`src/rtl/clock_set_ctrl.sv`:
```
// rtl/clock_set_ctrl.sv - set-mode FSM and button/UART increment-pulse arbiter (optional CLOCK_SET_CTRL_AUTOREPEAT_EN)
module clock_set_ctrl #(
    parameter int PULSE_GAP     = 2,
    parameter int HOLD_CYCLES   = 50000000,
    parameter int REPEAT_CYCLES = 10000000
) (
    input  logic       clk,
    input  logic       rst,
    input  logic       btn_mode,
    input  logic       btn_up,
    input  logic       btn_up_level,
    input  logic [7:0] rx_data,
    input  logic       rx_valid,
    output logic       o_btn_hour,
    output logic       o_btn_min,
    output logic       o_btn_sec,
    output logic [1:0] o_mode,
    output logic       o_drop
);

    // Field targets share the SET_x mode encoding: 1=sec, 2=min, 3=hour.
    localparam logic [1:0] MODE_RUN = 2'd0;

    logic [1:0] mode_q, mode_d;
    logic       btn_v_q, uart_v_q;
    logic [1:0] btn_t_q, uart_t_q;
    logic [3:0] gap_q;
    logic [2:0] pulse_q;
    logic       drop_q;

    logic       uart_adv, uart_run, uart_req;
    logic [1:0] uart_req_t;
    logic       auto_req, btn_req;
    logic       btn_have, uart_have, can_issue, issue_btn, issue_uart;
    logic [1:0] btn_sel_t, uart_sel_t, issue_t;
    logic       drop_d;

    always_comb begin
        uart_adv   = rx_valid && (rx_data == 8'h4E);
        uart_run   = rx_valid && (rx_data == 8'h52);
        uart_req   = 1'b0;
        uart_req_t = 2'd0;
        if (rx_valid) begin
            case (rx_data)
                8'h48, 8'h68: begin uart_req = 1'b1; uart_req_t = 2'd3; end
                8'h4D, 8'h6D: begin uart_req = 1'b1; uart_req_t = 2'd2; end
                8'h53, 8'h73: begin uart_req = 1'b1; uart_req_t = 2'd1; end
                default:      begin uart_req = 1'b0; uart_req_t = 2'd0; end
            endcase
        end
    end

    // Mode FSM: state register
    always_ff @(posedge clk) begin
        if (rst) mode_q <= MODE_RUN;
        else     mode_q <= mode_d;
    end

    // Mode FSM: next state; a mode-affecting UART byte overrides btn_mode
    always_comb begin
        mode_d = mode_q;
        if (uart_run)
            mode_d = MODE_RUN;
        else if (uart_adv || btn_mode)
            mode_d = mode_q + 2'd1;
    end

    // Mode FSM: outputs
    always_comb begin
        o_mode = mode_q;
    end

`ifdef CLOCK_SET_CTRL_AUTOREPEAT_EN
    logic [31:0] hold_cnt;
    logic        rpt_armed;
    logic        hold_hit;

    assign hold_hit = rpt_armed ? (hold_cnt == 32'(REPEAT_CYCLES - 1))
                                : (hold_cnt == 32'(HOLD_CYCLES - 1));
    assign auto_req = btn_up_level && (mode_q != MODE_RUN) && hold_hit;

    always_ff @(posedge clk) begin
        if (rst || !btn_up_level || (mode_d != mode_q) || (mode_q == MODE_RUN)) begin
            hold_cnt  <= 32'd0;
            rpt_armed <= 1'b0;
        end else if (hold_hit) begin
            hold_cnt  <= 32'd0;
            rpt_armed <= 1'b1;
        end else begin
            hold_cnt  <= hold_cnt + 32'd1;
        end
    end
`else
    localparam int UNUSED_CFG = HOLD_CYCLES + REPEAT_CYCLES;
    logic unused_level;
    assign unused_level = btn_up_level ^ (UNUSED_CFG == 0);
    assign auto_req     = 1'b0;
`endif

    assign btn_req = (btn_up || auto_req) && (mode_q != MODE_RUN);

    // An empty slot lets a fresh request straight through to the output register.
    always_comb begin
        btn_have   = btn_v_q || btn_req;
        btn_sel_t  = btn_v_q ? btn_t_q : mode_q;
        uart_have  = uart_v_q || uart_req;
        uart_sel_t = uart_v_q ? uart_t_q : uart_req_t;
        can_issue  = (gap_q == 4'd0);
        issue_btn  = can_issue && btn_have;
        issue_uart = can_issue && !btn_have && uart_have;
        issue_t    = issue_btn ? btn_sel_t : (issue_uart ? uart_sel_t : 2'd0);
        drop_d     = (btn_v_q && btn_req && !issue_btn) ||
                     (uart_v_q && uart_req && !issue_uart);
    end

    always_ff @(posedge clk) begin
        if (rst) begin
            btn_v_q  <= 1'b0;
            btn_t_q  <= 2'd0;
            uart_v_q <= 1'b0;
            uart_t_q <= 2'd0;
            gap_q    <= 4'd0;
            pulse_q  <= 3'd0;
            drop_q   <= 1'b0;
        end else begin
            if (issue_btn) begin
                btn_v_q <= btn_v_q && btn_req;
                btn_t_q <= mode_q;
            end else if (!btn_v_q && btn_req) begin
                btn_v_q <= 1'b1;
                btn_t_q <= mode_q;
            end

            if (issue_uart) begin
                uart_v_q <= uart_v_q && uart_req;
                uart_t_q <= uart_req_t;
            end else if (!uart_v_q && uart_req) begin
                uart_v_q <= 1'b1;
                uart_t_q <= uart_req_t;
            end

            if (issue_btn || issue_uart)
                gap_q <= 4'(PULSE_GAP - 1);
            else if (gap_q != 4'd0)
                gap_q <= gap_q - 4'd1;

            pulse_q <= {issue_t == 2'd3, issue_t == 2'd2, issue_t == 2'd1};
            drop_q  <= drop_d;
        end
    end

    assign o_btn_hour = pulse_q[2];
    assign o_btn_min  = pulse_q[1];
    assign o_btn_sec  = pulse_q[0];
    assign o_drop     = drop_q;

endmodule

```
`config.mk`:
```
export PLATFORM = ihp-sg13g2
export DESIGN_NAME = clock_set_ctrl
export DESIGN_NICKNAME = d
export VERILOG_FILES = /design/src/rtl/clock_set_ctrl.sv
export SDC_FILE = /design/constraint.sdc
export NUM_CORES = 1
export LEC_CHECK = 0
export BUFFER_PORTS_ARGS = -buffer_cell sg13g2_buf_2
export CAP_MARGIN = 10
export CELL_PAD_IN_SITES_DETAIL_PLACEMENT = 2
export CELL_PAD_IN_SITES_GLOBAL_PLACEMENT = 2
export CORE_MARGIN = 20
export CORE_UTILIZATION = 35
export CTS_CLUSTER_DIAMETER = 60
export CTS_CLUSTER_SIZE = 6
export DETAILED_ROUTE_END_ITERATION = 12
export GPL_ROUTABILITY_DRIVEN = 0
export PLACE_DENSITY = 0.83
export REMOVE_ABC_BUFFERS = 1
export SKIP_CTS_REPAIR_TIMING = 1
export SLEW_MARGIN = 20
export SYNTH_ARGS = -nofsm -noshare
export SYNTH_HDL_FRONTEND = slang
export SYNTH_SLANG_ARGS = --single-unit
```
`constraint.sdc`:
```
create_clock -name clk -period 1.5 [get_ports clk]
set_input_delay 0.225 -clock clk [delete_from_list [all_inputs] [get_ports clk]]
set_output_delay 0.225 -clock clk [all_outputs]
set_load 0.05 [all_outputs]
```
==> Word level (Yosys, flattened, before mapping) <==
Cells that the tools add are included.
{ "totals": {"reg_bits": 16, "out_inout_bits": 6, "word_cells": 74} }
{ "classes": {"addsub": 2, "n_eq_ne": 11, "muxes": 18, "reduce_logical": 34} }
{ "op_table": {"columns": ["cell", "n"], "rows": [
  ["$eq A8 B7 Y1 const B", 8],
  ["$mux W2", 9],
  ["$logic_and A1 B1 Y1", 12],
  ["$reduce_or A2 Y1", 5],
  ["$mux W1", 8],
  ["$reduce_bool A2 Y1", 4],
  ["$pmux W2 S3", 1],
  ["$reduce_or A6 Y1", 1],
  ["$logic_not A1 Y1", 5],
  ["$logic_or A1 B1 Y1", 5],
  ["$eq A2 B2 Y1 const B", 2],
  ["$logic_not A4 Y1", 1],
  ["$reduce_bool A4 Y1", 1],
  ["$sub A4 B1 Y4 const B", 1],
  ["$add A2 B1 Y2 const B", 1],
  ["$eq A2 B1 Y1 const B", 1]
]} }

==> Longest topological paths before layout <==
Gate-level depths: netlist (run 1).
{ "depth": {"ltp_word": 9, "depth_mapped": 5} }

==> Least setup slack after synthesis (run 1) <==
No wires, ideal clock.
{ "synth_timing": {"kind": "reg-to-reg", "start": "reg mode_q[0] (netlist: o_mode[0])", "end": "reg uart_t_q[1]", "arrival_time_ns": 1.100, "required_time_ns": 1.382, "path_slack_ns": 0.282, "stages_incl_launch_ff": 6, "n_path_buf": 0, "period_less_slack_ns": 1.218, "cell_sequence": "dfrbpq_1 -> o21ai_1 -> nand3b_1 -> mux2_1 -> nor2b_1 -> mux2_1"} }
{ "synth_between": {"elab_chain_len": 7, "word_cells_on_any_way": 8, "classes_between": "mux (1); reduce/logical (7)"} }
{ "synth_lines": {"columns": ["element", "line", "rtl"], "rows": [
  ["from (decl)", "24", "logic [1:0] mode_q, mode_d;"],
  ["from (signal assigned)", "56", "else mode_q <= mode_d;"],
  ["$reduce_bool A2 Y1 *", "100", "assign btn_req = (btn_up || auto_req) && (mode_q != MODE_RUN);"],
  ["$logic_and A1 B1 Y1 *", "100", null],
  ["$logic_or A1 B1 Y1 *", "104", "btn_have = btn_v_q || btn_req;"],
  ["$logic_not A1 Y1 *", "110", "issue_uart = can_issue && !btn_have && uart_have;"],
  ["$logic_and A1 B1 Y1 * (2 in a row)", "110", null],
  ["$mux W2 / $reduce_bool A2 Y1 (equally long branches)", null, null],
  ["to (signal assigned)", "136", "uart_t_q <= uart_req_t;"],
  ["to (signal assigned)", "139", "uart_t_q <= uart_req_t;"],
  ["to (decl)", "26", "logic [1:0] btn_t_q, uart_t_q;"]
]} }
Every way passes the cells marked *; elsewhere a longest branch is shown, timed or not.
A chain may end at the register's enable or synchronous reset.

==> Worst setup path in the final report (run 1) <==
{ "layout_timing": {"start": "reg mode_q[1] (netlist: o_mode[1])", "end": "reg uart_t_q[1]"} }
Same word-level chain as after synthesis.

==> parameters.txt, run 1 <==
Parameter                              Value

Route
  Remaining DRCs    0
  First-pass DRT Iterations    4
  Vias    815
  Drt first-iter violations    27
  Metal3 routed wirelength    1390 µm
  Routed length on Metal2    1970 µm
  Wirelength per Cell    23.0 µm
  Via-to-Cell Ratio    5.54
  Metal4 routed wirelength    27 µm
  Final routed wirelength across all metal layers    3380 µm
  Number of nets with antenna violations after routing    0

STA
  Max Clock Skew    0.00746 ns
  Accumulated negative setup slack    0 ns
  Headroom to the max-slew limit    88.4%
  Final period utilization    78.8%
  Max-slew violation count    0
  Final count of hold timing violations    0
  Slew at the pin closest to its max-slew limit    0.290 ns
  Count of endpoints failing setup in the final report    0
  Pins over their fanout limit    0
  Max Clock Freq    846 MHz
  Shortest clock period the worst path allows after layout    1.18 ns
  RSZ-0062 raised after global routing    false

GRT
  Remaining global-route overflow    0
  Largest net degree at the start of global routing    8
  Number of global-route vias before repair    879
  Wire length of the first global-routing pass    5480 µm
  Initial antenna violation count    0
  GRT Util Overall    4.37%

Flow run
  Maximum capacitance violations    0

CTS
  TritonCTS clock tree    done
  Maximum clock insertion buffer count    2
  Clk pin slew, worst setup/hold paths    0.05 ns
  Number of clock buffers inserted by TritonCTS    5
  Insertion delay of the later-clocked pin in the worst-skew pair    0.19 ns
  Clk sink count    16
  CTS root buf    sg13g2_buf_2
  CTS HTree Levels    2

Min path
  Worst hold path type    in -> reg

Status
  Run status    finished, final reports clean

Placement
  Standard cell area after detailed placement    1930 µm²
  Port buffer count    18
  HPWL after detailed placement    2770 µm

Floorplan
  Standard-cell rows    17
  Die boundary width    109 µm
  Initial standard-cell utilization of the core    37.5%
  Core region area    4380 µm²
  N_taps    0
  Area enclosed by the die boundary    11800 µm²
  Die Ht    109 µm
  I/O pins    20

Critical path
  Worst stage delay on the critical path    0.28 ns
  Required time of the critical path    1.58 ns
  Type of element launching the critical path    flip-flop
  Cell type with the highest occurrence count on the critical path    sg13g2_mux2_1
  CP max-delay cell    sg13g2_o21ai_1
  Type of the setup path with the least slack    reg -> reg
  List of cells traversed by the critical path    o21ai_1 > nand3b_1 > mux2_1 > nor2b_1 > mux2_1
  Type of destination of the critical path    flip-flop
  Top fanout value on the critical path    7
  Arrival time worst endpoint    1.26 ns

Finish
  Number of nets in the layout    163
  Post-synthesis to final-layout area growth    20.2%
  Final Cell Area    1980 µm²
  ANT cells    0
  Proportion of layout cells with a drive suffix above 1    16.3%

Yosys
  Syn_area_per_cell    15.4 µm²
  Leading area contributor after synthesis    sg13g2_dfrbpq_1
  Main area contributors after synthesis    sg13g2_dfrbpq_1 (48%), sg13g2_a21oi_1 (5.5%), sg13g2_nor2b_1 (5.0%)
  Number of standard cells after synthesis    107
  Seq/Total Area, Yosys    47.7%
  Netlist Area Pre-Place    1640 µm²
  Number of synthesis warnings    1
  Number of library cell types mapped by synthesis    23
  Post-synthesis register bit count    16
  Share of the synthesized area in the top cell type    47.7%

Power
  PD cells    477 nW/µm²
  Maximum VDD drop    2550 µV
  Overall power    943 µW
  Leak Pwr    150 nW
power by group:
group	internal (mW)	total, mW	switching (mW)
clock network	0.0657	0.156	0.0905
registers	0.610	0.628	0.0183
logic	0.0632	0.158	0.0951
sequential cells by signal, indices dropped and copies added, names as in the netlist:
signal / flops
btn_v_q: 1
gap_q: 4
o_drop: 1
uart_t_q: 2
uart_v_q: 1
pulse_q: 3
btn_t_q: 2
o_mode: 2
final timing paths:
| check | slack, ns | end | depth (start not counted) | from |
|---|---|---|---|---|
| worst min register to register | 0.30 | btn_t_q[0]$_SDFFE_PP0P_ | 2 | btn_t_q[0]$_SDFFE_PP0P_ |
| worst min-delay path | 0.22 | gap_q[2]$_SDFFE_PP0P_ | 2 | rst |
| worst max-delay path | 0.32 | uart_t_q[1]$_SDFFE_PP0P_ | 5 | o_mode[1]$_SDFFE_PP0P_ |
| worst max register to register | 0.32 | uart_t_q[1]$_SDFFE_PP0P_ | 5 | o_mode[1]$_SDFFE_PP0P_ |
metal layers:
layer   track usage [%]  vias to the layer above  share of wire [%]
Metal5                0                        -                  0
Metal4                0                        0               0.80
Metal3             6.12                        8                 41
Metal2             12.2                      361                 58
Metal1                -                      446                  -
per-stage QoR:
stage               worst slack (ns)  utilization [%]  instances  hold slack (ns)
floorplan                      0.282                -        119            0.267
global placement               0.303             44.1        142            0.286
detailed placement             0.242             44.1        142            0.295
CTS                            0.304             45.1        147            0.218
global route                   0.178             45.1        147            0.212
finish                         0.318             45.1        147            0.217
logic make-up (layout without fill, tap and decap cells):
group	after synthesis	count (layout)	synth area share, %
AND/OR/NAND/NOR	57	57	31.8
AO/OA/AOI/OAI	20	20	11.5
flip-flops	16	16	47.7
buffers and inverters	7	32	2.65
XOR/XNOR	3	3	2.65
multiplexers	3	3	3.31
other	1	16	0.442
cells in the final DEF (no fill, tap or decap), drive strengths merged, types with 3 or more instances in the layout:
cell type  count
mux2           3
nand2b         6
tiehi         16
a22oi          4
inv            4
a21oi         10
nor4           4
nor3           6
nand2          9
dfrbpq        16
and2           6
nor2           9
nor2b          9
o21ai          6
buf           28
worst max-delay path: cells and delay by family (launching register included):
kind,cells,cell delay [ns]
muxes,2,0.29
AOI/OAI and AO/OA,1,0.28
and+or+nand+nor,2,0.26
DFF,1,0.23
cell type report:
cell class / instances / area, µm²
fillers: 318 / 2400
multi-input cells: 83 / 809
flip-flops and latches: 16 / 784
repair buffers: 23 / 200
tie cells: 16 / 116
clock buffers: 5 / 45.4
inverters: 4 / 21.8
Yosys cell counts, drive strengths merged:
| cell | instances |
|---|---|
| o21ai | 6 |
| nand4 | 2 |
| nand3 | 2 |
| or4 | 1 |
| nand2b | 6 |
| xor2 | 2 |
| inv | 4 |
| buf | 3 |
| nor4 | 4 |
| mux2 | 3 |
| a21oi | 10 |
| nand2 | 9 |
| tiehi | 1 |
| and3 | 1 |
| nor2b | 9 |
| a22oi | 4 |
| nor3 | 6 |
| nand3b | 2 |
| xnor2 | 1 |
| and2 | 6 |
| nor2 | 9 |
| dfrbpq | 16 |
No activity file was read; power rests on OpenSTA's default activity.
==> run 2, diff against run 1 <==
CORE_ASPECT_RATIO = 0.75   (was unset)
CORE_UTILIZATION = 31   (was 35)
PLACE_DENSITY = 0.78   (was 0.83)
clock period = 1 ns   (was 1.5 ns; I/O delays follow)
==> run 2 against run 1 <==
Effect of this change:
- the flow now finishes with violations (setup timing)
- critical path depth increased by 2
- fmax increased by 11%
- via count increased by 8.5%
- global-route usage decreased by 0.19 points
- register-to-register slack got worse by 0.38 ns
- clock power increased by 120%
- combinational power increased by 100%
- critical endpoint is now uart_v_q$_SDFFE_PP0P_
==> parameters.txt, run 2 (synthesized netlist as in run 1, its figures left out) <==
Parameter                              Value

Floorplan
  N_taps    0 (unchanged)
  Area enclosed by the die boundary    12800 µm² (was 11800 µm²)
  I/O pins    20 (unchanged)
  Standard-cell rows    15 (was 17)
  Core region area    4740 µm² (was 4380 µm²)
  Die Ht    103 µm (was 109 µm)
  Initial standard-cell utilization of the core    34.7% (was 37.5%)
  Die boundary width    124 µm (was 109 µm)

STA
  RSZ-0062 raised after global routing    true (was false)
  Shortest clock period the worst path allows after layout    1.06 ns (was 1.18 ns)
  Pins over their fanout limit    0 (unchanged)
  Max-slew violation count    0 (unchanged)
  Max Clock Skew    0.00623 ns (was 0.00746 ns)
  Final critical-path setup slack    -0.0622 ns (was 0.318 ns)
  Count of endpoints failing setup in the final report    6 (was 0)
  Max Clock Freq    941 MHz (was 846 MHz)
  Hold slack    0.118 ns (was 0.217 ns)
  Final count of hold timing violations    0 (unchanged)
  Headroom to the max-slew limit    90.3% (was 88.4%)
  Final period utilization    106% (was 78.8%)
  Slew at the pin closest to its max-slew limit    0.244 ns (was 0.290 ns)

GRT
  Wire length of the first global-routing pass    5930 µm (was 5480 µm)
  Number of global-route vias before repair    963 (was 879)
  Largest net degree at the start of global routing    9 (was 8)
  GRT Util Overall    4.18% (was 4.37%)
  Initial antenna violation count    0 (unchanged)
  Remaining global-route overflow    0 (unchanged)

Route
  First-pass DRT Iterations    4 (unchanged)
  Drt first-iter violations    41 (was 27)
  Final routed wirelength across all metal layers    3750 µm (was 3380 µm)
  Number of nets with antenna violations after routing    0 (unchanged)
  Remaining DRCs    0 (unchanged)
  Via-to-Cell Ratio    5.23 (was 5.54)
  Vias    884 (was 815)
  Wirelength per Cell    22.2 µm (was 23.0 µm)

Finish
  Proportion of layout cells with a drive suffix above 1    19.5% (was 16.3%)
  Number of flip-flops under the largest register name    4 (unchanged)
  Most used cells in the layout excluding fill and tap cells    sg13g2_buf_1 (23), sg13g2_buf_2 (22), sg13g2_tiehi (16) (was sg13g2_buf_2 (23), sg13g2_dfrbpq_1 (16), sg13g2_tiehi (16))
  Largest registers ranked by flip-flop count    gap_q (4), pulse_q (3) (unchanged)
  Most frequent standard cell in the layout excluding fill and tap cells    sg13g2_buf_1 (was sg13g2_buf_2)
  ANT cells    0 (unchanged)
  Register name with the most flops    gap_q (unchanged)
  Number of nets in the layout    185 (was 163)
  Post-synthesis to final-layout area growth    34.2% (was 20.2%)

Power
  Leak Pwr    157 nW (was 150 nW)
  Maximum VDD drop    4910 µV (was 2550 µV)
  PD cells    720 nW/µm² (was 477 nW/µm²)

CTS
  CTS root buf    sg13g2_buf_4 (was sg13g2_buf_2)
  TritonCTS clock tree    done (unchanged)
  CTS HTree Levels    2 (unchanged)
  Clk sink count    16 (unchanged)
  Clk pin slew, worst setup/hold paths    0.04 ns (was 0.05 ns)
  Insertion delay of the later-clocked pin in the worst-skew pair    0.19 ns (about the same)
  Maximum clock insertion buffer count    2 (unchanged)
  Number of clock buffers inserted by TritonCTS    5 (unchanged)

Flow run
  Maximum capacitance violations    0 (unchanged)

Critical path
  Arrival time worst endpoint    1.13 ns (was 1.26 ns)
  Number of buffers and inverters on the critical path    3 (was 0)
  Top fanout value on the critical path    4 (was 7)
  Type of destination of the critical path    flip-flop (unchanged)
  Launch instance of the worst register-to-register path    o_mode[0]$_SDFFE_PP0P_ (was o_mode[1]$_SDFFE_PP0P_)
  Type of the setup path with the least slack    reg -> reg (unchanged)
  Type of element launching the critical path    flip-flop (unchanged)
  Required time of the critical path    1.06 ns (was 1.58 ns)
  Launching element of the worst setup path    o_mode[0]$_SDFFE_PP0P_ (was o_mode[1]$_SDFFE_PP0P_)
  Number of cells on the worst reg-to-reg path    7 (was 5)
  List of cells traversed by the critical path    o21ai_1 > nand3b_1 > buf_1 > buf_2 > buf_1 > nand2_1 > a21oi_1 (was o21ai_1 > nand3b_1 > mux2_1 > nor2b_1 > mux2_1)
  Worst stage delay on the critical path    0.19 ns (was 0.28 ns)
  Critical path depth in cells    7 (was 5)
  Delay-heaviest family, CP    buffers and inverters (was multiplexers)
  Cell type with the highest occurrence count on the critical path    sg13g2_buf_1 (was sg13g2_mux2_1)
  CP max-delay cell    sg13g2_dfrbpq_2 (was sg13g2_o21ai_1)

Status
  Violations in the final reports    setup timing
  Run status    finished, violations left (was finished, final reports clean)

Placement
  HPWL after detailed placement    2950 µm (was 2770 µm)
  Port buffer count    18 (unchanged)
  Worst slack at placement    -0.149 ns (was 0.242 ns)

Min path
  Hold Crit Depth    2 (unchanged)
  Worst hold start    rst (unchanged)
  Worst hold path type    in -> reg (unchanged)
==> run 2: per-stage QoR <==
stage / power, mW / util [%] / std cells / TNS (ns) / area, µm²
2_1_floorplan: 1.10 / - / 119 / -0.668 / 1730
3_3_place_gp: 1.20 / 43.6 / 160 / -0.850 / 2060
3_5_place_dp: 1.22 / 43.6 / 160 / -1.14 / 2060
4_1_cts: 1.57 / 45.1 / 165 / -0.235 / 2140
5_1_grt: 1.66 / 46.6 / 169 / -0.782 / 2210
6_report: 1.59 / 46.6 / 169 / -0.284 / 2210
==> run 2: layout make-up <==
| class | instances | area, µm² |
|---|---|---|
| fill | 343 | 2530 |
| multi-input combinational | 83 | 844 |
| sequential | 16 | 786 |
| timing repair buffer | 45 | 367 |
| tie | 16 | 116 |
| clock buffer | 5 | 72.6 |
| inverter | 4 | 21.8 |
==> run 2: path summary, 6_finish.rpt <==
check                        endpoint  slack [ns]
max             uart_v_q$_SDFFE_PP0P_       -0.06
max reg2reg     uart_v_q$_SDFFE_PP0P_       -0.06
min          uart_t_q[0]$_SDFFE_PP0P_        0.12
min reg2reg     gap_q[3]$_SDFFE_PP0P_        0.31
==> run 2: where the power goes <==
part	internal (mW)	switching [mW]	total, mW
Sequential	0.918	0.0147	0.933
Combinational	0.132	0.185	0.317
Clock	0.183	0.155	0.338
Total	1.23	0.354	1.59
==> run 2: layer usage <==
layer / vias to the layer above / GRT usage (%) / wire length (µm)
Metal1: 491 / - / -
Metal2: 387 / 10.2 / 2020
Metal3: 6 / 6.95 / 1710
Metal4: 0 / 0 / 15
Metal5: - / 0 / 0
